<file path="src/rtl/bcd_timekeeper.sv">
// -----------------------------------------------------------------------------
// bcd_timekeeper
//
// Purpose:
//   Generates hh:mm:ss as BCD digits for the VGA clock display. A seconds
//   prescaler divides the pixel clock down to 1 Hz. Cascaded BCD counters
//   handle seconds, minutes and hours. One-cycle adjust pulses step each field.
//   The minute-change strobe feeds the renderer's colour offset.
//
// Configuration:
//   TIMEKEEPER_12H_EN  defined   -> 12-hour mode (12,01..11,12) with pm flag;
//                                   reset time is 12:00:00, pm=0.
//                      undefined -> 24-hour mode (00..23); pm tied 0.
//
// Parameters:
//   CLK_HZ   pixel-clock cycles per second (>= 2)
//
// Ports:
//   clk       in   pixel clock, rising-edge active
//   reset_n   in   asynchronous active-low reset
//   adj_sec   in   increment seconds field (one step per cycle while high)
//   adj_min   in   increment minutes field
//   adj_hrs   in   increment hours field
//   sec_u/sec_d, min_u/min_d, hrs_u/hrs_d  out  BCD digits
//   pm        out  afternoon flag (12-hour mode only, else 0)
//   sec_tick  out  one-cycle strobe, coincident with the new seconds value
//   min_tick  out  one-cycle strobe, coincident with a new minutes value
//
// Every output comes straight from a flop.
// -----------------------------------------------------------------------------
module bcd_timekeeper #(
  parameter int unsigned CLK_HZ = 31_500_000
) (
  input  logic       clk,
  input  logic       reset_n,
  input  logic       adj_sec,
  input  logic       adj_min,
  input  logic       adj_hrs,
  output logic [3:0] sec_u,
  output logic [2:0] sec_d,
  output logic [3:0] min_u,
  output logic [2:0] min_d,
  output logic [3:0] hrs_u,
  output logic [1:0] hrs_d,
  output logic       pm,
  output logic       sec_tick,
  output logic       min_tick
);

  localparam int unsigned PW = (CLK_HZ > 1) ? $clog2(CLK_HZ) : 1;
  localparam logic [PW-1:0] PRE_LAST = PW'(CLK_HZ - 1);

`ifdef TIMEKEEPER_12H_EN
  localparam logic [1:0] HRS_D_RST = 2'd1;
  localparam logic [3:0] HRS_U_RST = 4'd2;
`else
  localparam logic [1:0] HRS_D_RST = 2'd0;
  localparam logic [3:0] HRS_U_RST = 4'd0;
`endif

  logic [PW-1:0] pre_q, pre_d;
  logic [3:0]    sec_u_q, sec_u_d;
  logic [2:0]    sec_d_q, sec_d_d;
  logic [3:0]    min_u_q, min_u_d;
  logic [2:0]    min_d_q, min_d_d;
  logic [3:0]    hrs_u_q, hrs_u_d;
  logic [1:0]    hrs_d_q, hrs_d_d;
  logic          sec_tick_q, min_tick_q;
`ifdef TIMEKEEPER_12H_EN
  logic          pm_q, pm_d;
`endif

  logic expire;
  logic inc_s, inc_m, inc_h;
  logic carry_s, carry_m;
  logic sec_at_59, min_at_59;

  // Carries only propagate from the prescaler path: an adjust pulse at 59
  // wraps its own field and leaves the next field alone.
  always_comb begin
    expire    = (pre_q == PRE_LAST);
    pre_d     = expire ? '0 : pre_q + 1'b1;

    sec_at_59 = (sec_d_q == 3'd5) && (sec_u_q == 4'd9);
    min_at_59 = (min_d_q == 3'd5) && (min_u_q == 4'd9);

    // Coincident sources are ORed so each field advances at most once a cycle.
    inc_s     = expire | adj_sec;
    carry_s   = expire & sec_at_59;
    inc_m     = carry_s | adj_min;
    carry_m   = carry_s & min_at_59;
    inc_h     = carry_m | adj_hrs;

    sec_u_d = sec_u_q;
    sec_d_d = sec_d_q;
    min_u_d = min_u_q;
    min_d_d = min_d_q;
    hrs_u_d = hrs_u_q;
    hrs_d_d = hrs_d_q;
`ifdef TIMEKEEPER_12H_EN
    pm_d    = pm_q;
`endif

    if (inc_s) begin
      if (sec_u_q == 4'd9) begin
        sec_u_d = 4'd0;
        sec_d_d = (sec_d_q == 3'd5) ? 3'd0 : sec_d_q + 3'd1;
      end else begin
        sec_u_d = sec_u_q + 4'd1;
      end
    end

    if (inc_m) begin
      if (min_u_q == 4'd9) begin
        min_u_d = 4'd0;
        min_d_d = (min_d_q == 3'd5) ? 3'd0 : min_d_q + 3'd1;
      end else begin
        min_u_d = min_u_q + 4'd1;
      end
    end

    if (inc_h) begin
`ifdef TIMEKEEPER_12H_EN
      if (hrs_d_q == 2'd1 && hrs_u_q == 4'd2) begin
        // 12 -> 01 keeps the meridiem
        hrs_d_d = 2'd0;
        hrs_u_d = 4'd1;
      end else if (hrs_d_q == 2'd1 && hrs_u_q == 4'd1) begin
        // 11 -> 12 crosses noon/midnight
        hrs_d_d = 2'd1;
        hrs_u_d = 4'd2;
        pm_d    = ~pm_q;
      end else if (hrs_u_q == 4'd9) begin
        hrs_d_d = 2'd1;
        hrs_u_d = 4'd0;
      end else begin
        hrs_u_d = hrs_u_q + 4'd1;
      end
`else
      if (hrs_d_q == 2'd2 && hrs_u_q == 4'd3) begin
        hrs_d_d = 2'd0;
        hrs_u_d = 4'd0;
      end else if (hrs_u_q == 4'd9) begin
        hrs_d_d = hrs_d_q + 2'd1;
        hrs_u_d = 4'd0;
      end else begin
        hrs_u_d = hrs_u_q + 4'd1;
      end
`endif
    end
  end

  always_ff @(posedge clk or negedge reset_n) begin
    if (!reset_n) begin
      pre_q      <= '0;
      sec_u_q    <= 4'd0;
      sec_d_q    <= 3'd0;
      min_u_q    <= 4'd0;
      min_d_q    <= 3'd0;
      hrs_u_q    <= HRS_U_RST;
      hrs_d_q    <= HRS_D_RST;
      sec_tick_q <= 1'b0;
      min_tick_q <= 1'b0;
`ifdef TIMEKEEPER_12H_EN
      pm_q       <= 1'b0;
`endif
    end else begin
      pre_q      <= pre_d;
      sec_u_q    <= sec_u_d;
      sec_d_q    <= sec_d_d;
      min_u_q    <= min_u_d;
      min_d_q    <= min_d_d;
      hrs_u_q    <= hrs_u_d;
      hrs_d_q    <= hrs_d_d;
      sec_tick_q <= expire;
      // Every minutes increment changes the value, so the strobe is inc_m.
      min_tick_q <= inc_m;
`ifdef TIMEKEEPER_12H_EN
      pm_q       <= pm_d;
`endif
    end
  end

  assign sec_u    = sec_u_q;
  assign sec_d    = sec_d_q;
  assign min_u    = min_u_q;
  assign min_d    = min_d_q;
  assign hrs_u    = hrs_u_q;
  assign hrs_d    = hrs_d_q;
  assign sec_tick = sec_tick_q;
  assign min_tick = min_tick_q;
`ifdef TIMEKEEPER_12H_EN
  assign pm       = pm_q;
`else
  assign pm       = 1'b0;
`endif

endmodule

</file>
<file path="config.mk">
export PLATFORM = ihp-sg13g2
export DESIGN_NAME = bcd_timekeeper
export DESIGN_NICKNAME = d
export VERILOG_FILES = /design/src/rtl/bcd_timekeeper.sv
export SDC_FILE = /design/constraint.sdc
export NUM_CORES = 1
export LEC_CHECK = 0
export BUFFER_PORTS_ARGS = -buffer_cell sg13g2_buf_2
export CAP_MARGIN = 10
export CORE_ASPECT_RATIO = 1.2
export CORE_MARGIN = 20
export CORE_UTILIZATION = 50
export CTS_BUF_LIST = sg13g2_buf_4 sg13g2_buf_8
export CTS_CLUSTER_SIZE = 5
export DETAILED_ROUTE_END_ITERATION = 12
export PLACE_DENSITY = 0.73
export SLEW_MARGIN = 20
export SYNTH_ARGS = -nofsm -noshare
export SYNTH_HDL_FRONTEND = slang
export SYNTH_SLANG_ARGS = --single-unit
</file>
<file path="constraint.sdc">
create_clock -name clk -period 1.5 [get_ports clk]
set_clock_uncertainty 0.05 [all_clocks]
set_input_delay 0 -clock clk [delete_from_list [all_inputs] [get_ports clk]]
set_output_delay 0 -clock clk [all_outputs]
set_load 0.005 [all_outputs]
</file>
# Word level (Yosys, flattened, before mapping)
# Cells that the tools add are included.
# op_classes
addsub	7
eq_ne	8
muxes	9
bitwise	5
reduce_logical	7
# ops
cell	n
$add A25 B1 Y25 const B	1
$eq A25 B25 Y1 const B	1
$mux W25	1
$mux W4	4
$add A4 B1 Y4 const B	3
$eq A4 B4 Y1 const B	3
$add A3 B1 Y3 const B	2
$eq A3 B3 Y1 const B	2
$mux W3	2
$reduce_and A2 Y1	3
$eq A4 B2 Y1 const B	1
$mux W2	2
$logic_and A1 B1 Y1	3
$or A1 B1 Y1	3
$add A2 B1 Y2 const B	1
$and A1 B1 Y1	2
$eq A2 B2 Y1 const B	1
$reduce_bool A2 Y1	1
# totals
reg_bits	47
inputBits	5
output_inout_bits	23
word_cells	45

# Depth between registers and ports, before layout
# Gate-level depths: netlist of the first run.
# logic_depth
word_depth	6
depth_mapped	7
depth_no_buf	7

# Least setup slack after synthesis of the first run
# No wires, ideal clock.
# synth_path
path_type	register -> register
from	register pre_q[15]
to	register min_d_q[2] (netlist: min_d[2])
setup_ns	0.122
arrival_ns	1.313
t_required_ns	1.328
slack_ns	0.015
path_stages_with_launch	8
path_buffers	0
period_less_slack_ns	1.485
path_cell_list	dfrbpq_1 > nand4_1 > or4_1 > or4_1 > inv_4 > a22oi_1 > nor4_2 > mux2_1
# synth_via
elab_chain_cells	4
# synth_lines
element	line_no	text
start, declared	61	logic [PW-1:0] pre_q, pre_d;
start signal, assigned	168	pre_q <= pre_d;
$eq A25 B25 Y1	81	expire = (pre_q == PRE_LAST);
$and A1 B1 Y1	89	carry_s = expire & sec_at_59;
$or A1 B1 Y1	90	inc_m = carry_s | adj_min;
$reduce_and A2 Y1 (no line)	-	
end signal, assigned	172	min_d_q <= min_d_d;
end, declared	65	logic [2:0] min_d_q, min_d_d;
# Every way passes these cells.
# A chain may end at the register's enable or synchronous reset.

# Worst setup path after layout of the first run
# layout_path
from	register pre_q[22]
to	register min_d_q[2] (netlist: min_d[2])
# Same word-level chain as after synthesis.

==> results_dict.tcl, run 1 <==
set metrics [dict create \
    numPortBuffers 26 \
    grt_first_pass_wirelength_mm 9.806 \
    whs_ns 0.2424 \
    timing.hold.worst_path_depth 1 \
    synth_top_area_cell "sg13g2_dfrbpq_1" \
    logic_depth_of_the_worst_register_to_register_path 7 \
    synth_common_cells "sg13g2_dfrbpq_1 (47), sg13g2_nor2_1 (23), sg13g2_nand2_1 (15), sg13g2_xnor2_1 (15), sg13g2_xor2_1 (15)" \
    drv_fanout 0 \
    routed-wl-metal4_um 139 \
    cts_max_path_buffers 2 \
    syn_inst 218 \
    number_of_antenna_violations_at_the_first_check_in_global_routing 0 \
    clock_edge_transition_at_the_registers_on_the_reported_setup_and_hold_paths_ns 0.04 \
    floorplan.io_pins 28 \
    floorplan.initialDensity 0.5251 \
    drc_violations_left 0 \
    synth_area_per_cell_um2 18.68 \
    max-vdd-ir-drop_mv 4.308 \
    dp.final_hpwl_mm 4.659 \
    pwr_density_cell_nw_per_um2 711.3 \
    cp_cell_sequence "nand4_1, or4_1, or4_1, inv_4, a22oi_1, nor4_2, mux2_1" \
    grt_pass1_vias 1646 \
    synthTopCellsByArea "sg13g2_dfrbpq_1 (57%), sg13g2_xnor2_1 (5.3%), sg13g2_xor2_1 (5.3%)" \
    post_synth_and_or_nand_nor_area_fraction 0.2392 \
    first_pass_iters 4 \
    setup.worst_path.end_class "flip-flop" \
    metal3WireLength_mm 2.659 \
    clock-root-buffer "sg13g2_buf_4" \
    cts_inserted_buffers 9 \
    antenna_left 0 \
    synth_comb_area_leader "simple AND/OR/NAND/NOR gates" \
    gp_congestion 0.4919 \
    hold_path_end "pre_q[14]$_DFF_PN0_" \
    reg_to_reg_slack_setup_ns 0.06 \
    critical-path-top-delay-family "simple AND/OR/NAND/NOR gates" \
    final_nets 292 \
    synth.area.mux_share 0.02227 \
    overall_track_demand_over_capacity_in_global_routing 0.05244 \
    timing.fmax_mhz 695.6 \
    synth-compound-area-share 0.04453 \
    grt.overflow.total 0 \
    worst_path_largest_cell_delay_ns 0.23 \
    synth.ff_latch_count 47 \
    worst_ep_required_time_ns 1.56 \
    drt_wl_total_mm 6.216 \
    row_count 25 \
    setup.worst_path.class "reg -> reg" \
    post_route_clock_period_utilization 0.9584 \
    yosys.cell_count.top_type "sg13g2_dfrbpq_1" \
    power.static_leakage_nw 210.5 \
    routed-via-count 1681 \
    cts_tree "done" \
    vias_per_cell 5.878 \
    synth-warning-count 1 \
    cpMaxStageDelayCell "sg13g2_or4_1" \
    tap-cell-count 0 \
    seq_area_frac_synth 0.5653 \
    synth-main-ff-cell "sg13g2_dfrbpq_1" \
    worst_slew_margin_rel 0.8776 \
    rr_endpoint "min_d[2]$_DFFE_PN0P_" \
    numClockSinks 47 \
    area_growth_from_synthesis_to_layout_pct 16.30 \
    critical_path_buf_inv_count 1 \
    yosysTopAreaCellShare 0.5653 \
    worst_hold_path_type "reg -> reg" \
    maximum_number_of_pins_on_one_net_before_global_route_repair 9 \
    period_needed_ns 1.438 \
    hold_viol 0 \
    synth_xor_xnor_area_share 0.1069 \
    worstReg2RegStart "pre_q[22]$_DFF_PN0_" \
    synth.distinct_cells 27 \
    metal2_length_mm 3.417 \
    count_of_max_cap_constraint_violations 0 \
    timing.critical_path.fanout_max 6 \
    die-height_um 138.9 \
    clock_latency_ns 0.23 \
    ctsHtreeMaxLevel 3 \
    unrepaired_setup_endpoints_after_global_routing "yes" \
    core_area_um2 7757 \
    dr.first_iter.drc_count 94 \
    tightest_slew_ns 0.3068 \
    postLayoutSetupSlackWorst_ns 0.06243 \
    post_route_cells_drive_above_1_share 0.1573 \
    report.final.slew_viol_count 0 \
    worstSetupStartpointType "flip-flop" \
    netlist_area_um2 4073 \
    die_w_um 122.4 \
    num_antenna_cells 0 \
    crit_path_frequent_cell "sg13g2_or4_1" \
    worst_ep_arrival_time_ns 1.50 \
    hold_start "pre_q[14]$_DFF_PN0_" \
    finalSetupViolCount 0 \
    nFillCells 405 \
    run_status "completed" \
    route.detailed.wl_per_inst_um 21.73 \
    place_worst_setup_slack_ns -0.004756 \
    syn-num-nets 223 \
    die_area_um2 17000 \
]
[sequential cells by signal, indices dropped and copies added, names as in the netlist]
name and count:
pre_q 25, hrs_d 2, min_d 3, sec_u 4
sec_tick 1, hrs_u 4, sec_d 3, min_tick 1
min_u 4
[worst max path at each step]
stage	depth (start not counted)	endpoint	startpoint	slack, ns
3_3_place_gp	7	hrs_u[3]$_DFFE_PN0P_	pre_q[2]$_DFF_PN0_	0.01
6_report	7	min_d[2]$_DFFE_PN0P_	pre_q[22]$_DFF_PN0_	0.06
5_1_grt	7	min_d[2]$_DFFE_PN0P_	pre_q[3]$_DFF_PN0_	-0.04
2_1_floorplan	7	min_d[2]$_DFFE_PN0P_	pre_q[15]$_DFF_PN0_	0.02
3_5_place_dp	7	hrs_u[3]$_DFFE_PN0P_	pre_q[2]$_DFF_PN0_	-0.005
4_1_cts	7	min_d[2]$_DFFE_PN0P_	pre_q[3]$_DFF_PN0_	0.005
[worst reg2reg max path: cells and delay by family (launching register included)]
family	cells	stage delay (ns)
and+or+nand+nor	4	0.73
muxes	1	0.20
AOI/OAI and AO/OA	1	0.09
DFF	1	0.20
buffers and inverters	1	0.05
[layer usage]
layer   global-route usage  up-vias  part of all wire
Metal1                   -      914                 -
Metal2              0.1311      737              0.55
Metal3             0.08288       30              0.43
Metal4                   0        0             0.022
Metal5                   0        -                 0
[power by group]
group | total (W) | internal (W) | switching, W
combinational | 0.000693 | 0.000381 | 0.000312
sequential | 0.00220 | 0.00203 | 0.000175
clock | 0.000476 | 0.000222 | 0.000253
[timing repair]
item	4_1_cts	5_1_grt
gates resized for setup	2	4
setup buffers	3	6
hold buffers	4	0
pin swaps	9	6
endpoints found under the setup margin	3	12
hold endpoints to repair	6	0
[cell families (layout without fill, tap and decap cells)]
| kind of cell | after synthesis | after routing |
|---|---|---|
| xor+xnor | 30 | 30 |
| simple gates | 104 | 104 |
| flops | 47 | 47 |
| mux | 5 | 5 |
| buf+inv | 13 | 81 |
| compound gates | 18 | 18 |
| other cells | 1 | 1 |
[through the flow]
| stage | cells | power, W | utilization | TNS, ns | cell area [um^2] |
|---|---|---|---|---|---|
| 2_1_floorplan | 218 | 0.002581 | - | 0 | 4073 |
| 3_3_place_gp | 264 | 0.002887 | 0.5745 | 0 | 4456 |
| 3_5_place_dp | 264 | 0.002911 | 0.5745 | -0.004756 | 4456 |
| 4_1_cts | 281 | 0.003399 | 0.6037 | 0 | 4683 |
| 5_1_grt | 286 | 0.003533 | 0.6108 | -0.1335 | 4737 |
| 6_report | 286 | 0.003370 | 0.6108 | 0 | 4737 |
[cells in the final DEF, fill, tap and decap left out, types with 2 or more instances in the layout]
cell | Yosys | routed
sg13g2_mux2_1 | 5 | 5
sg13g2_a21o_1 | 4 | 4
sg13g2_nand4_1 | 7 | 7
sg13g2_inv_1 | 9 | 10
sg13g2_nor2_1 | 23 | 23
sg13g2_xor2_1 | 15 | 15
sg13g2_nor3_1 | 7 | 5
sg13g2_and4_1 | 2 | 2
sg13g2_buf_2 | 0 | 28
sg13g2_o21ai_1 | 8 | 8
sg13g2_a22oi_1 | 2 | 2
sg13g2_nand3_1 | 11 | 11
sg13g2_nand2_1 | 15 | 15
sg13g2_nand3b_1 | 5 | 5
sg13g2_or2_1 | 2 | 2
sg13g2_a21oi_1 | 4 | 4
sg13g2_nand2b_1 | 6 | 6
sg13g2_and2_1 | 5 | 5
sg13g2_dfrbpq_2 | 0 | 3
sg13g2_dfrbpq_1 | 47 | 44
sg13g2_buf_1 | 3 | 29
sg13g2_nor3_2 | 0 | 2
sg13g2_dlygate4sd3_1 | 0 | 4
sg13g2_xnor2_1 | 15 | 15
sg13g2_or4_1 | 3 | 3
sg13g2_and3_1 | 2 | 2
sg13g2_buf_4 | 0 | 9
sg13g2_nor4_1 | 5 | 5
sg13g2_nor2b_1 | 9 | 9
sg13g2_nor4_2 | 2 | 2
[cell type report]
| type | instances | area, um^2 | area share |
|---|---|---|---|
| clock buffer | 9 | 130.6 | 0.02758 |
| clock inverter | 1 | 5.443 | 0.001149 |
| inverter | 10 | 59.88 | 0.01264 |
| multi-input combinational | 157 | 1696 | 0.3581 |
| sequential | 47 | 2308 | 0.4872 |
| tie | 1 | 7.258 | 0.001532 |
| timing repair buffer | 61 | 529.8 | 0.1118 |
No activity file was read; power rests on OpenSTA's default activity.
==> inputs of run 2 (changes only) <==
--- a/config.mk
+++ b/config.mk
@@ -13,6 +13,7 @@
 export CTS_BUF_LIST = sg13g2_buf_4 sg13g2_buf_8
 export CTS_CLUSTER_SIZE = 5
 export DETAILED_ROUTE_END_ITERATION = 12
+export MAX_ROUTING_LAYER = Metal4
 export PLACE_DENSITY = 0.73
 export SLEW_MARGIN = 20
 export SYNTH_ARGS = -nofsm -noshare
==> run 2 against run 1 <==
Total power hardly changed. Register-to-register slack is essentially flat. Via count increased by 0.59%. Wire length grew 0.32%. Fmax about the same. Non-clock buffer count is the same. Sequential power about the same. Largest cell class unchanged. Design area did not move. Largest power group unchanged. Flip-flop and latch count unchanged.
==> results_dict.tcl, run 2 (synthesis results as in run 1) <==
set metrics [dict create \
    run_status "completed" \
    worst_hold_path_type "reg -> reg" \
    worst_ep_required_time_ns 1.56 \
    grt_pass1_vias 1649 \
    number_of_antenna_violations_at_the_first_check_in_global_routing 0 \
    grt.overflow.total 0 \
    cts_tree "done" \
    unrepaired_setup_endpoints_after_global_routing "yes" \
    final_design_area_no_fill_um2 4737 \
    hold_start "pre_q[14]$_DFF_PN0_" \
    floorplan.initialDensity 0.5251 \
    numPortBuffers 26 \
    net_sw_frac 0.2201 \
    clock_latency_ns 0.23 \
    drt_wl_total_mm 6.236 \
    maximum_number_of_pins_on_one_net_before_global_route_repair 9 \
    timing.fmax_mhz 695.7 \
    cts_inserted_buffers 9 \
    first_pass_iters 4 \
    power_switching_w 0.0007419 \
    place_worst_setup_slack_ns -0.004756 \
    core_area_um2 7757 \
    cp_cell_sequence "nand4_1, or4_1, or4_1, inv_4, a22oi_1, nor4_2, mux2_1" \
    area_growth_from_synthesis_to_layout_pct 16.30 \
    worst_path_largest_cell_delay_ns 0.23 \
    crit_path_frequent_cell "sg13g2_or4_1" \
    timing.hold.worst_path_depth 1 \
    routed-via-count 1691 \
    post_route_cells_drive_above_1_share 0.1573 \
    row_count 25 \
    power.static_leakage_nw 210.5 \
    worstSetupStartpointType "flip-flop" \
    grt_first_pass_wirelength_mm 9.799 \
    numClockSinks 47 \
    tap-cell-count 0 \
    critical_path_buf_inv_count 1 \
    timing.critical_path.fanout_max 6 \
    num_antenna_cells 0 \
    clock_edge_transition_at_the_registers_on_the_reported_setup_and_hold_paths_ns 0.04 \
    route.detailed.wl_per_inst_um 21.80 \
    share_seq_of_total_power 0.653 \
    route.top_layer_used "Metal4" \
    finalSetupViolCount 0 \
    hold_path_end "pre_q[14]$_DFF_PN0_" \
    antenna_left 0 \
    clkPwrFrac 0.141 \
    overall_track_demand_over_capacity_in_global_routing 0.07235 \
    cts_max_path_buffers 2 \
    pwr_density_cell_nw_per_um2 711.6 \
    totalNegativeSetupSlack_ns 0 \
    floorplan.io_pins 28 \
    logic_depth_of_the_worst_register_to_register_path 7 \
    metal3WireLength_mm 2.648 \
    worstReg2RegStart "pre_q[22]$_DFF_PN0_" \
    vias_per_cell 5.913 \
    clock-root-buffer "sg13g2_buf_4" \
    largest_register_ffs 25 \
    largest-register "pre_q" \
    drc_violations_left 0 \
    worst_ep_arrival_time_ns 1.50 \
    setup.worst_path.class "reg -> reg" \
    post_dp_cell_area_um2 4456 \
    gp_congestion 0.6059 \
    layout_common_cells "sg13g2_dfrbpq_1 (44), sg13g2_buf_1 (29), sg13g2_buf_2 (28)" \
    postLayoutSetupSlackWorst_ns 0.06261 \
    die_w_um 122.4 \
    report.final.slew_viol_count 0 \
    metal2_length_mm 3.401 \
    rr_endpoint "min_d[2]$_DFFE_PN0P_" \
    p_comb_frac 0.206 \
    final_nets 292 \
    p_int_w 0.002629 \
    count_of_max_cap_constraint_violations 0 \
    setup.worst_path.end_class "flip-flop" \
    cpMaxStageDelayCell "sg13g2_or4_1" \
    reg_to_reg_slack_setup_ns 0.06 \
    max-vdd-ir-drop_mv 4.307 \
    layout.cells.most_common "sg13g2_dfrbpq_1" \
    dr.first_iter.drc_count 79 \
    fin_total_pwr_w 0.003371 \
    critical-path-top-delay-family "simple AND/OR/NAND/NOR gates" \
    drv_fanout 0 \
    period_needed_ns 1.437 \
    post_route_clock_period_utilization 0.9583 \
    tightest_slew_ns 0.3078 \
    hold_viol 0 \
    routed-wl-metal4_um 186 \
    die_area_um2 17000 \
    ctsHtreeMaxLevel 3 \
    worst_slew_margin_rel 0.8772 \
    die-height_um 138.9 \
    dp.final_hpwl_mm 4.659 \
]
[run 2: cell counts in the layout (fill, tap and decap cells not counted)]
No cell type changed its count.
[run 2: layout make-up]
class / count / area [um^2]
timing repair buffer: 61 / 529.8
inverter: 10 / 59.88
multi-input combinational: 157 / 1696
clock buffer: 9 / 130.6
fill: 405 / 3019
sequential: 47 / 2308
tie: 1 / 7.258
clock inverter: 1 / 5.443
[run 2: what timing repair did]
item | CTS | global route
endpoints found under the hold margin | 6 | 0
endpoints found under the setup margin | 3 | 12
pin swaps | 9 | 6
hold buffers | 4 | 0
gates resized for setup | 2 | 4
setup buffers | 3 | 6
[run 2: power by group through the flow]
stage                     registers (W)  clock network (W)  logic, W
after floorplan                 0.00220                  0  0.000385
after global placement          0.00221                  0  0.000672
after detailed placement        0.00222                  0  0.000690
after CTS                       0.00220           0.000494  0.000702
after global routing            0.00223           0.000538  0.000766
final                           0.00220           0.000477  0.000694
[run 2: stage by stage]
step | hold WS [ns] | util | std cells
finish | 0.2430 | 0.6108 | 286
global route | 0.2510 | 0.6108 | 286
CTS | 0.2454 | 0.6037 | 281
detailed placement | 0.1396 | 0.5745 | 264
global placement | 0.1416 | 0.5745 | 264
floorplan | 0.04701 | - | 218
[run 2: routing by layer]
layer	vias to the layer above	GRT usage
Metal1	914	-
Metal4	0	0
Metal3	41	0.08266
Metal2	736	0.1319
Metal5	-	-
[run 2: how the worst max path moves through the flow]
stage	start	end	depth (start not counted)
4_1_cts	pre_q[3]$_DFF_PN0_	min_d[2]$_DFFE_PN0P_	7
2_1_floorplan	pre_q[15]$_DFF_PN0_	min_d[2]$_DFFE_PN0P_	7
3_3_place_gp	pre_q[2]$_DFF_PN0_	hrs_u[3]$_DFFE_PN0P_	7
3_5_place_dp	pre_q[2]$_DFF_PN0_	hrs_u[3]$_DFFE_PN0P_	7
6_report	pre_q[22]$_DFF_PN0_	min_d[2]$_DFFE_PN0P_	7
5_1_grt	pre_q[3]$_DFF_PN0_	min_d[2]$_DFFE_PN0P_	7
